`src/rtl/cnt_ctrl_pkg.sv`:
```
// Shared encodings for the cnt_ctrl run-control sequencer.
package cnt_ctrl_pkg;

  typedef enum logic [1:0] {
    IDLE  = 2'b00,
    RUN   = 2'b01,
    PAUSE = 2'b10
  } state_t;

  localparam logic [1:0] OP_START = 2'b00;
  localparam logic [1:0] OP_STOP  = 2'b01;
  localparam logic [1:0] OP_CLEAR = 2'b10;
  localparam logic [1:0] OP_LOAD  = 2'b11;

endpackage

```
`src/rtl/cnt_prescaler.sv`:
```
// Clock-enable prescaler: counts 0..DIV-1 while enabled, strobes wrap_c on the last phase.
module cnt_prescaler #(
  parameter int unsigned DIV = 5
) (
  input  logic clk,
  input  logic rst,
  input  logic en,
  input  logic clr,
  output logic wrap_c
);

  localparam int unsigned PW = $clog2(DIV);

  logic [PW-1:0] r_cnt;

  assign wrap_c = en && (r_cnt == PW'(DIV - 1));

  // clr has priority so a CLEAR landing on a wrap edge restarts the phase
  always_ff @(posedge clk or negedge rst) begin
    if (!rst) begin
      r_cnt <= '0;
    end else if (clr) begin
      r_cnt <= '0;
    end else if (wrap_c) begin
      r_cnt <= '0;
    end else if (en) begin
      r_cnt <= r_cnt + PW'(1);
    end
  end

endmodule

```
`src/rtl/cnt_ctrl.sv`:
```
// Run-control sequencer for the mod-N event counter; one-shot START mode
// is built in when CNT_CTRL_ONESHOT_EN is defined.
module cnt_ctrl
  import cnt_ctrl_pkg::*;
#(
  parameter int unsigned WIDTH       = 4,
  parameter int unsigned DIV         = 5,
  parameter int unsigned DEFAULT_MOD = 10
) (
  input  logic             clk,
  input  logic             rst,
  input  logic             cmd_valid,
  output logic             cmd_ready,
  input  logic [1:0]       cmd_op,
  input  logic [WIDTH-1:0] cmd_data,
  output logic             cmd_err,
  output logic [WIDTH-1:0] count,
  output logic             tick,
  output logic             tc,
  output logic [1:0]       state
);

`ifdef CNT_CTRL_ONESHOT_EN
  localparam bit ONESHOT = 1'b1;
`else
  localparam bit ONESHOT = 1'b0;
`endif

  state_t           r_state, w_state_nxt;
  logic [WIDTH-1:0] r_count, w_count_nxt;
  logic [WIDTH-1:0] r_mod, w_mod_nxt;
  logic             r_tick, w_tick_nxt;
  logic             r_tc, w_tc_nxt;
  logic             r_err, w_err_nxt;
  logic             r_ready, w_ready_nxt;
  logic             r_oneshot, w_oneshot_nxt;

  logic w_accept, w_wrap, w_last, w_psc_en, w_psc_clr;

  assign w_accept  = cmd_valid && r_ready;
  assign w_psc_en  = (r_state == RUN);
  assign w_psc_clr = w_accept && ((cmd_op == OP_CLEAR) ||
                                  ((cmd_op == OP_STOP) && (r_state == PAUSE)));
  // mod==0 wraps naturally to all-ones, giving a full 2^WIDTH cycle
  assign w_last    = (r_count == (r_mod - WIDTH'(1)));

  cnt_prescaler #(
    .DIV (DIV)
  ) u_prescaler (
    .clk    (clk),
    .rst    (rst),
    .en     (w_psc_en),
    .clr    (w_psc_clr),
    .wrap_c (w_wrap)
  );

  // Next-state: the counter advance is applied first, then commands override it
  always_comb begin
    w_state_nxt   = r_state;
    w_count_nxt   = r_count;
    w_mod_nxt     = r_mod;
    w_tick_nxt    = 1'b0;
    w_tc_nxt      = 1'b0;
    w_err_nxt     = 1'b0;
    w_ready_nxt   = !w_accept;
    w_oneshot_nxt = r_oneshot;

    if (w_wrap) begin
      w_tick_nxt  = 1'b1;
      w_tc_nxt    = w_last;
      w_count_nxt = w_last ? '0 : (r_count + WIDTH'(1));
      if (r_oneshot && w_last) begin
        w_state_nxt = IDLE;
      end
    end

    if (w_accept) begin
      case (cmd_op)
        OP_START: begin
          if (r_state != RUN) begin
            w_state_nxt   = RUN;
            w_oneshot_nxt = ONESHOT && cmd_data[0];
          end
        end
        OP_STOP: begin
          w_oneshot_nxt = 1'b0;
          if (r_state == RUN) begin
            w_state_nxt = PAUSE;
          end else if (r_state == PAUSE) begin
            w_state_nxt = IDLE;
          end
        end
        OP_CLEAR: begin
          w_count_nxt = '0;
          w_tick_nxt  = 1'b0;
          w_tc_nxt    = 1'b0;
          w_state_nxt = r_state;
        end
        OP_LOAD: begin
          if (r_state == RUN) begin
            w_err_nxt = 1'b1;
          end else begin
            w_mod_nxt   = cmd_data;
            w_count_nxt = '0;
          end
        end
        default: ;
      endcase
    end
  end

  always_ff @(posedge clk or negedge rst) begin
    if (!rst) begin
      r_state   <= IDLE;
      r_count   <= '0;
      r_mod     <= WIDTH'(DEFAULT_MOD);
      r_tick    <= 1'b0;
      r_tc      <= 1'b0;
      r_err     <= 1'b0;
      r_ready   <= 1'b1;
      r_oneshot <= 1'b0;
    end else begin
      r_state   <= w_state_nxt;
      r_count   <= w_count_nxt;
      r_mod     <= w_mod_nxt;
      r_tick    <= w_tick_nxt;
      r_tc      <= w_tc_nxt;
      r_err     <= w_err_nxt;
      r_ready   <= w_ready_nxt;
      r_oneshot <= w_oneshot_nxt;
    end
  end

  assign cmd_ready = r_ready;
  assign cmd_err   = r_err;
  assign count     = r_count;
  assign tick      = r_tick;
  assign tc        = r_tc;
  assign state     = r_state;

endmodule

```
`config.mk`:
```
export PLATFORM = ihp-sg13g2
export DESIGN_NAME = cnt_ctrl
export DESIGN_NICKNAME = d
export VERILOG_FILES = /design/src/rtl/cnt_ctrl_pkg.sv /design/src/rtl/cnt_prescaler.sv /design/src/rtl/cnt_ctrl.sv
export SDC_FILE = /design/constraint.sdc
export NUM_CORES = 1
export LEC_CHECK = 0
export ABC_CLOCK_PERIOD_IN_PS = 1300
export BUFFER_PORTS_ARGS = -buffer_cell sg13g2_buf_2
export CAP_MARGIN = 20
export CORE_AREA = 20 20 83 86
export CTS_CLUSTER_SIZE = 5
export DETAILED_ROUTE_END_ITERATION = 12
export DIE_AREA = 0 0 103 106
export GPL_TIMING_DRIVEN = 0
export MAX_ROUTING_LAYER = Metal4
export PLACE_DENSITY_LB_ADDON = 0.1
export SYNTH_ARGS = -nofsm -noshare
export SYNTH_HDL_FRONTEND = slang
export SYNTH_HIERARCHICAL = 1
export SYNTH_SLANG_ARGS = --single-unit
```
`constraint.sdc`:
```
create_clock -name clk -period 1.3 [get_ports clk]
set_input_delay 0.065 -clock clk [delete_from_list [all_inputs] [get_ports clk]]
set_output_delay 0.065 -clock clk [all_outputs]
set_load 0.005 [all_outputs]
```
# == Word level (Yosys, flattened, before mapping) ==
# Index checks and enable logic that the tools add are counted.
# word_totals
word_cells,61
out_inout_bits,10
reg_bits,18
input_bits,9
# classes
add_sub_neg,3
n_reduce_logical,12
eq_ne,10
n_bitwise,1
muxes,26
# ops
op,n
2-to-1 mux 4 bit,4
2-to-1 mux 2 bit,6
2-to-1 mux 1 bit,10
2-to-1 mux 3 bit,3
one-hot mux 4 bit (2 select lines),1
equality test 2 bit (second input constant),3
one-hot mux 2 bit (3 select lines),1
AND reduction 3 bit,2
logical AND 1 bit,5
adder 4 x 1 -> 4 bit (second input constant),1
equality test 2 x 1 -> 1 bit (second input constant),2
equality test 4 bit,1
inequality test 2 bit (second input constant),2
subtractor 4 x 1 -> 4 bit (second input constant),1
adder 3 x 1 -> 3 bit (second input constant),1
equality test 3 bit (second input constant),1
nonzero test 3 bit,1
zero test 2 bit,1
inequality test 2 x 1 -> 1 bit (second input constant),1
one-hot mux 1 bit (2 select lines),1
nonzero test 2 bit,1
zero test 1 bit,1
logical OR 1 bit,1
NOT 1 bit,1

# == Logic depth before layout (Yosys ltp) ==
# Gate-level depths: netlist of run 1.
# depth
word_depth,9
depth_mapped,7
mapped_depth_nobuf,7

# == Modules after synthesis ==
# The synthesis of run 1 kept the hierarchy.
# by_module_without_submodules
mod,cells_each,instances,area_each_um2
cnt_ctrl,71,1,1232.0
cnt_prescaler,19,1,297.5

# == Least setup slack after synthesis of run 1 ==
# No wires, ideal clock.
# synth_timing
path_kind,reg2reg
startpoint,register r_state[0] (netlist: state[0])
endpoint,register r_count[3] (netlist: count[3])
setup_time_ns,0.122
period_less_slack_ns,1.210
t_arrival_ns,1.088
stages_incl_launch_ff,8
path_slack_ns,0.090
cell_sequence,dfrbpq_1 inv_1 nor2_1 inv_1 nor3_1 nand4_1 xor2_1 nor2_1
# synth_via
elab_chain_cells,6
# synth_rtl
item,line_no,rtl
start: declaration,cnt_ctrl.sv:29,"state_t r_state, w_state_nxt;"
start signal: assignment,cnt_ctrl.sv:123,r_state <= w_state_nxt;
equality test 2 x 1 -> 1 bit *,cnt_ctrl.sv:41,assign w_psc_en = (r_state == RUN);
via w_psc_en,cnt_ctrl.sv:38,"logic w_accept, w_wrap, w_last, w_psc_en, w_psc_clr;"
logical AND 1 bit *,cnt_prescaler.sv:16,assign wrap_c = en && (r_cnt == PW'(DIV - 1));
via w_wrap,cnt_ctrl.sv:38,
2-to-1 mux 4 bit *,cnt_ctrl.sv:68,if (w_wrap) begin
2-to-1 mux 4 bit,cnt_ctrl.sv:100,if (r_state == RUN) begin
one-hot mux 4 bit (2 select lines),cnt_ctrl.sv:78,case (cmd_op)
2-to-1 mux 4 bit *,cnt_ctrl.sv:77,if (w_accept) begin
via w_count_nxt[3],cnt_ctrl.sv:30,"logic [WIDTH-1:0] r_count, w_count_nxt;"
end signal: assignment,cnt_ctrl.sv:124,r_count <= w_count_nxt;
end: declaration,cnt_ctrl.sv:30,
# The timed path passes the listed nets; every way through them passes the cells marked *.
# A chain may end at the register's enable or synchronous reset.

# == Worst setup path after layout of run 1 ==
# layout_timing
startpoint,register r_state[0] (netlist: state[0])
endpoint,register r_count[1] (netlist: count[1])
# The elaborated chain is that of the path after synthesis.

==> results of run 1 <==
-- what timing repair did --
| item | CTS | global route |
|---|---|---|
| hold buffers | 2 | 0 |
| hold endpoints to repair | 2 | 0 |
| setup buffers | 0 | 3 |
| resized for setup | 2 | 0 |
| setup endpoints to repair | 5 | 4 |
| pin swaps | 0 | 3 |
-- kinds of logic (layout without fill, tap and decap cells) --
family	count (synthesis)	count (layout)	synth area share
and+or+nand+nor	41	41	0.238
DFF	17	17	0.544
AOI/OAI and AO/OA	16	16	0.102
xor gates and xnor gates	7	7	0.0664
buffers and inverters	7	40	0.0249
muxes	2	2	0.0237
-- final timing paths --
| path | startpoint | end | slack (ns) | cells past startpoint |
|---|---|---|---|---|
| max in group asynchronous | rst | count[3]$_DFF_PN0_ | 0.68 | 3 |
| worst max register to register | state[0]$_DFFE_PN0P_ | count[1]$_DFF_PN0_ | 0.15 | 8 |
| worst min-delay path | cmd_data[0] | r_mod[0]$_DFFE_PN0P_ | 0.04 | 3 |
| worst min register to register | cmd_ready$_DFF_PN1_ | cmd_ready$_DFF_PN1_ | 0.28 | 1 |
| worst max-delay path | state[0]$_DFFE_PN0P_ | count[1]$_DFF_PN0_ | 0.15 | 8 |
| min in group asynchronous | rst | tick$_DFF_PN0_ | 0.06 | 1 |
-- flip-flops by register name (all words and copies together), names as in the netlist --
| name | count |
|---|---|
| count | 4 |
| r_mod | 4 |
| u_prescaler/r_cnt | 3 |
| state | 2 |
| cmd_err | 1 |
| cmd_ready | 1 |
| tc | 1 |
| tick | 1 |
-- critical path: cells and delay by family (launching register included) --
family	cells	cell delay, ns
simple gates	3	0.34
flops	1	0.22
compound gates	2	0.22
buf+inv	3	0.27
-- power by group through the flow --
stage / clock (mW) / combinational [mW] / sequential, mW
floorplan: 0 / 0.187 / 0.934
global placement: 0 / 0.246 / 0.948
detailed placement: 0 / 0.256 / 0.952
CTS: 0.214 / 0.267 / 0.942
global route: 0.232 / 0.304 / 0.956
finish: 0.204 / 0.268 / 0.941
-- final cells by class --
cell class                      instances  share of cell area
Sequential cell                        17               0.454
Multi-Input combinational cell         66               0.365
Timing Repair Buffer                   25               0.127
Clock buffer                            5              0.0247
Inverter                                7              0.0208
Clock inverter                          3             0.00889
-- cell usage after synthesis --
| master | n |
|---|---|
| sg13g2_nand3_1 | 1 |
| sg13g2_xnor2_1 | 3 |
| sg13g2_nand3b_1 | 1 |
| sg13g2_nor3_1 | 3 |
| sg13g2_a22oi_1 | 1 |
| sg13g2_nor2b_2 | 2 |
| sg13g2_a221oi_1 | 1 |
| sg13g2_nand2_1 | 9 |
| sg13g2_nand4_1 | 2 |
| sg13g2_a21o_1 | 1 |
| sg13g2_nor2_1 | 11 |
| sg13g2_nor3_2 | 1 |
| sg13g2_and2_1 | 4 |
| sg13g2_nor4_1 | 2 |
| sg13g2_nor2b_1 | 3 |
| sg13g2_xor2_1 | 4 |
| sg13g2_dfrbpq_1 | 17 |
| sg13g2_mux2_1 | 2 |
| sg13g2_o21ai_1 | 8 |
| sg13g2_and3_1 | 1 |
| sg13g2_nand2b_1 | 1 |
| sg13g2_inv_1 | 7 |
| sg13g2_a21oi_1 | 5 |
-- through the flow --
step	setup WS, ns	hold WS, ns	setup TNS, ns	util
after floorplan	0.0898	0.137	0	-
after global placement	-0.164	0.196	-0.637	0.449
after detailed placement	-0.182	0.200	-0.709	0.452
after CTS	0.0508	0.0341	0	0.480
after global routing	0.00274	0.0334	0	0.487
final	0.145	0.0417	0	0.487
-- layer usage --
metal / global-route usage / share of wire / vias up
Metal1: - / - / 384
Metal2: 0.0947 / 0.56 / 283
Metal3: 0.0550 / 0.43 / 4
Metal4: 0 / 0.0034 / 0
Metal5: - / 0 / -
==> results.md, run 1 <==
- H-tree depth: 2
- Avg Synthesized Cell Area: between 15 and 20 um2
- Ports: 19
- Final routed wire length divided by cell count: about 21 um
- Total via count after detailed routing: ~670
- Number of well taps: 0
- Number of nets at the end of the flow: 131
- Power per unit of standard cell area: just under 800 nW/um2
- RSZ-0062 raised after global routing: no
- Area of the placeable core: 3770 um2
- Number of diodes: 0
- Worst EP required: 1.37 ns
- Area delta synth->final: 20.0%
- Number of port buffers: 18
- FF+latch area: about 830 um2
- Register clock-pin slew on the reported worst setup and hold paths: about 0.06 ns
- Clock net sink count: 17
- Detailed-routing iteration count for the pre-antenna-repair pass: 4
- Die H: 106 um
- Final critical path time including I/O delays and setup: about 1.2 ns
- Cell count after synthesis: 90
- Count of distinct cell types in the synthesized netlist: 23
- Logic pwr share: 0.190
- Arrival time of the worst setup path: 1.22 ns
- Total die area: 10900 um2
- Highest net fanout along the worst path: 6
- Transition time of the tightest slew-check pin: ~0.25 ns
- DIE WIDTH: roughly 100 um
- Final Non-Filler Cells: 123
- Placed wire-length estimate after detailed placement: approximately 2000 um
- Area used by multi-input combinational logic: approximately 670 um2
- Fmax: between 800 and 900 MHz
- Final WL: about 2600 um
- Area of placed instances: ~1700 um2
- Wire length on Metal3: 1140 um
- Critical path start-end classification: flip-flop to flip-flop
- Leakage Power: roughly 130 nW
- Largest area contributor in the synthesized netlist: sg13g2_dfrbpq_1
- Most common cell after layout, fill and taps aside: sg13g2_buf_2
- Pin count of the biggest net entering global routing: 9
- Share of final-layout standard cells stronger than drive strength 1: 0.236
- Switching share of power: 0.232
- Worst ir drop on vdd: 5.10 mV
- MaxCap Viol Count: 0
- Number of antenna-violating nets in the routed design: 0
- Sequential fraction of design power: 0.666
- Vias/cell: roughly 5.5
- # fillers: 234
- Number of rows in the core area: 16
- Max-fanout violation count: 0
- Clock tree skew after final layout: around 0.0058 ns
- Final total power: ~1.4 mW
- Netlist Area Pre-Place: approximately 1500 um2
- DR WL Metal4: around 9 um
- NetSw: ~0.33 mW
- Flip-flop and latch count after synthesis: 17
- Clock buffer count from CTS: 5
- Yosys Warn Count: 4
- Cell area after layout: around 1800 um2
- Standard cell with the maximum stage delay on the critical path: sg13g2_dfrbpq_1
- Setup Viol. Count Final: 0
- Proportion of power drawn by the clock network: 0.145
- Remaining global-route overflow: 0
- Area fraction of the dominant cell type after synthesis: 0.544
- Leading cell types in the layout, fill and taps excluded: sg13g2_buf_2, sg13g2_dfrbpq_1, sg13g2_inv_1, sg13g2_nor2_1, sg13g2_nand2_1
- Worst min path class: input pin to flip-flop
- Number of remaining DRC errors: 0
- Crit path cell chain: inv_1 > nor2_2 > inv_1 > nor3_2 > o21ai_1 > o21ai_1 > buf_2 > nor2_1
- Dominant cells by area after synthesis: sg13g2_dfrbpq_1, sg13g2_nor2_1, sg13g2_o21ai_1, sg13g2_nand2_1, sg13g2_xor2_1
- Worst setup SP type: flip-flop
- Nets in the synthesized netlist: between 90 and 100
- Wire length of the first global-routing pass: between 4000 and 5000 um
- Master cell of the clock root buffer: sg13g2_buf_2
- Critical path's largest stage delay: 0.22 ns
- Number of global-route vias before repair: between 600 and 700
- All-Layer GR Usage: 0.0505
- Critical path capture point type: flip-flop
- Clock latency on the worst-skew pair: ~0.18 ns
- Share of the yosys chip area belonging to registers: 0.544
- Maximum count of clock buffers along a single path: 2
- Initial antenna violation count: 0
- Slew margin rel.: 0.901
- Effective utilization at floorplan: 0.405
- Detailed Route Iter0 Violations: 30
- Run status: finished, final reports clean
- Int Power: around 1.1 mW
- Number of failing hold endpoints at the final stage: 0
- Final estimated routing congestion in global placement: between 0.5 and 0.6
- Count of placed standard cells including taps: 110
- Length of routed wiring on Metal2: about 1500 um
- Clock tree from TritonCTS: built
- Post-route clock period utilization: 0.888
- Max Slew Vio Count: 0
No activity file was read; power rests on OpenSTA's default activity.
==> run 2: changes to the inputs <==
ABC_AREA = 1   (was default)
CTS_CLUSTER_DIAMETER = 60   (was default)
==> results.md, run 2 <==
- Worst hold slack: 0.0454 ns (+0.00372 ns)
- Ports: 19 (unchanged)
- Worst EP required: 1.36 ns (about the same)
- Area of the placeable core: 3770 um2 (unchanged)
- Count of distinct cell types in the synthesized netlist: 20 (-13%)
- Number of global-route vias before repair: 741 (+11%)
- Worst ir drop on vdd: 3.92 mV (-23%)
- Nets in the synthesized netlist: 113 (+14%)
- Flip-flop and latch count after synthesis: 17 (unchanged)
- Max Slew Vio Count: 0 (unchanged)
- Area delta synth->final: 19.0%
- Worst min path class: input pin to flip-flop
- Post-Place Worst Slack: -0.0475 ns (+0.134 ns)
- Number of cells traversed by the worst register-to-register path: 11 (+3)
- Final critical path time including I/O delays and setup: 1.19 ns (+0.0336 ns)
- Critical path capture point type: flip-flop
- Placed wire-length estimate after detailed placement: 2100 um (+6.8%)
- Maximum count of clock buffers along a single path: 2 (unchanged)
- Effective utilization at floorplan: 0.425 (+0.0192)
- Number of diodes: 0 (unchanged)
- Register-to-register setup slack: 0.11 ns (-0.03 ns)
- Fmax: 841 MHz (-2.8%)
- Post-route clock period utilization: 0.914 (+0.0258)
- Clock net sink count: 17 (unchanged)
- H-tree depth: 2 (unchanged)
- Post-synth top flop: sg13g2_dfrbpq_1
- Leakage Power: 123 nW (-2.4%)
- Die H: 106 um (unchanged)
- Final Non-Filler Cells: 137 (+11%)
- Cell count after synthesis: 104 (+16%)
- Final estimated routing congestion in global placement: 0.614 (+5.8%)
- Share of the yosys chip area belonging to registers: 0.520 (-0.0247)
- # fillers: 233 (-0.43%)
- Vias/cell: 5.17 (-5.3%)
- All-Layer GR Usage: 0.0525 (+0.00203)
- Largest area contributor in the synthesized netlist: sg13g2_dfrbpq_1
- Leading post-synthesis cells by instance count: sg13g2_nand2_1, sg13g2_dfrbpq_1, sg13g2_inv_1
- Worst setup SP type: flip-flop
- Run status: finished, final reports clean
- Yosys Warn Count: 4 (unchanged)
- Share of final-layout standard cells stronger than drive strength 1: 0.263 (+0.0270)
- Detailed-routing iteration count for the pre-antenna-repair pass: 4 (unchanged)
- Number of well taps: 0 (unchanged)
- Final standard cell utilization of the core: 0.505 (+0.0187)
- Power per unit of standard cell area: 732 nW/um2 (-5.0%)
- End point of the critical path: count[3]$_DFF_PN0_
- Leading cell types in the layout, fill and taps excluded: sg13g2_buf_2, sg13g2_nand2_1, sg13g2_dfrbpq_1, sg13g2_inv_1
- Total via count after detailed routing: 708 (+5.5%)
- Avg Synthesized Cell Area: 15.4 um2 (-9.4%)
- Netlist Area Pre-Place: 1600 um2 (+4.7%)
- Max-fanout violation count: 0 (unchanged)
- Highest net fanout along the worst path: 5 (-1)
- Register clock-pin slew on the reported worst setup and hold paths: 0.05 ns (about the same)
- Slew margin rel.: 0.907 (+0.00569)
- Most frequently used cell type in the post-synthesis netlist: sg13g2_nand2_1
- Pin count of the biggest net entering global routing: 9 (unchanged)
- Number of remaining DRC errors: 0 (unchanged)
- Master cell of the clock root buffer: sg13g2_buf_2
- Transition time of the tightest slew-check pin: 0.233 ns (-0.0143 ns)
- Area fraction of the dominant cell type after synthesis: 0.520 (-0.0247)
- Clock tree from TritonCTS: built
- Setup Viol. Count Final: 0 (unchanged)
- Arrival time of the worst setup path: 1.25 ns (+0.03 ns)
- Capture instance of the worst register-to-register path: count[3]$_DFF_PN0_
- Wire length of the first global-routing pass: 4150 um (+1.8%)
- Final worst-path setup slack: 0.112 ns (-0.0336 ns)
- Initial antenna violation count: 0 (unchanged)
- Dominant cells by area after synthesis: sg13g2_dfrbpq_1, sg13g2_nand2_1, sg13g2_xnor2_1, sg13g2_nor2_1, sg13g2_a21oi_1
- Reg-to-reg critical path startpoint: state[0]$_DFFE_PN0P_
- Number of port buffers: 18 (unchanged)
- Final WL: 2700 um (+3.1%)
- Clock latency on the worst-skew pair: 0.19 ns (about the same)
- Hold-critical path depth: 2 (-1)
- Count of placed standard cells including taps: 124 (+13%)
- Clock tree skew after final layout: 0.00432 ns (-0.00150 ns)
- Number of antenna-violating nets in the routed design: 0 (unchanged)
- Final routed wire length divided by cell count: 19.7 um (-7.4%)
- Total die area: 10900 um2 (unchanged)
- DIE WIDTH: 103 um (unchanged)
- Number of failing hold endpoints at the final stage: 0 (unchanged)
- Remaining global-route overflow: 0 (unchanged)
- Critical path launch point: state[0]$_DFFE_PN0P_
- MaxCap Viol Count: 0 (unchanged)
- Clock buffer count from CTS: 5 (unchanged)
- Number of nets at the end of the flow: 145 (+11%)
- Number of rows in the core area: 16 (unchanged)
- Detailed Route Iter0 Violations: 12 (-60%)
- Critical path start-end classification: flip-flop to flip-flop
- Most common cell after layout, fill and taps aside: sg13g2_buf_2
- Final sum of negative setup slack: 0 ns (unchanged)
-- run 2: critical path, stage by stage, from the launching register on --
cell and delay [ns]:
sg13g2_dfrbpq_1 0.22, sg13g2_inv_1 0.06, sg13g2_nor2_2 0.09, sg13g2_nand2_1 0.06, sg13g2_inv_1 0.05, sg13g2_nand2_1 0.07, sg13g2_inv_2 0.07, sg13g2_nand2_2 0.08
sg13g2_nor2_2 0.07, sg13g2_and2_1 0.12, sg13g2_xnor2_1 0.08, sg13g2_nor3_1 0.10
-- run 2: worst min path at each step --
stage,startpoint,end,slack [ns]
2_1_floorplan,cmd_data[1],r_mod[1]$_DFFE_PN1P_,0.15
3_3_place_gp,cmd_data[1],r_mod[1]$_DFFE_PN1P_,0.21
3_5_place_dp,cmd_data[1],r_mod[1]$_DFFE_PN1P_,0.21
4_1_cts,cmd_data[1],r_mod[1]$_DFFE_PN1P_,0.004
5_1_grt,rst,u_prescaler/r_cnt[2]$_DFFE_PN0P_,0.03
6_report,cmd_op[0],state[0]$_DFFE_PN0P_,0.05
-- run 2: area by class of cell --
cell class / count / area [um2] / area share
sequential: 17 / 833 / 0.437
multi-input combinational: 71 / 671 / 0.352
timing repair buffer: 25 / 232 / 0.122
inverter: 15 / 99.8 / 0.0523
clock buffer: 5 / 45.4 / 0.0238
clock inverter: 3 / 16.3 / 0.00856
buffer: 1 / 9.07 / 0.00476
-- run 2: logic make-up (layout without fill, tap and decap cells) --
logic type,after synthesis,in the layout,share of synthesized area
flip-flops,17,17,0.520
XOR/XNOR,9,9,0.0815
buffers and inverters,16,49,0.0680
AND/OR/NAND/NOR,50,50,0.263
AO/OA/AOI/OAI,12,12,0.0680
-- run 2: timing repair --
item                                   in CTS  in global routing
gates cloned                                0                  0
endpoints found under the hold margin       0                  2
hold buffers                                0                  2
resized for setup                           1                  2
pin swaps                                   0                  1
setup buffers                               0                  3
setup endpoints to repair                   1                  1
-- run 2: metrics by stage --
stage,power (mW),instance area (um2)
floorplan,1.11,1600
global placement,1.18,1770
detailed placement,1.19,1780
CTS,1.39,1850
global route,1.47,1910
finish,1.40,1910
-- run 2: routing by layer --
metal,part of all wire,vias up,wire length (um),GRT usage
Metal5,0,-,0,-
Metal4,0.011,0,30,0
Metal3,0.48,8,1300,0.0639
Metal2,0.51,298,1370,0.0892
Metal1,-,402,-,-
-- run 2: power by group --
| part | internal [mW] | switching, mW | total (mW) |
|---|---|---|---|
| sequential | 0.848 | 0.0744 | 0.922 |
| combinational | 0.143 | 0.130 | 0.273 |
| clock | 0.0831 | 0.117 | 0.200 |
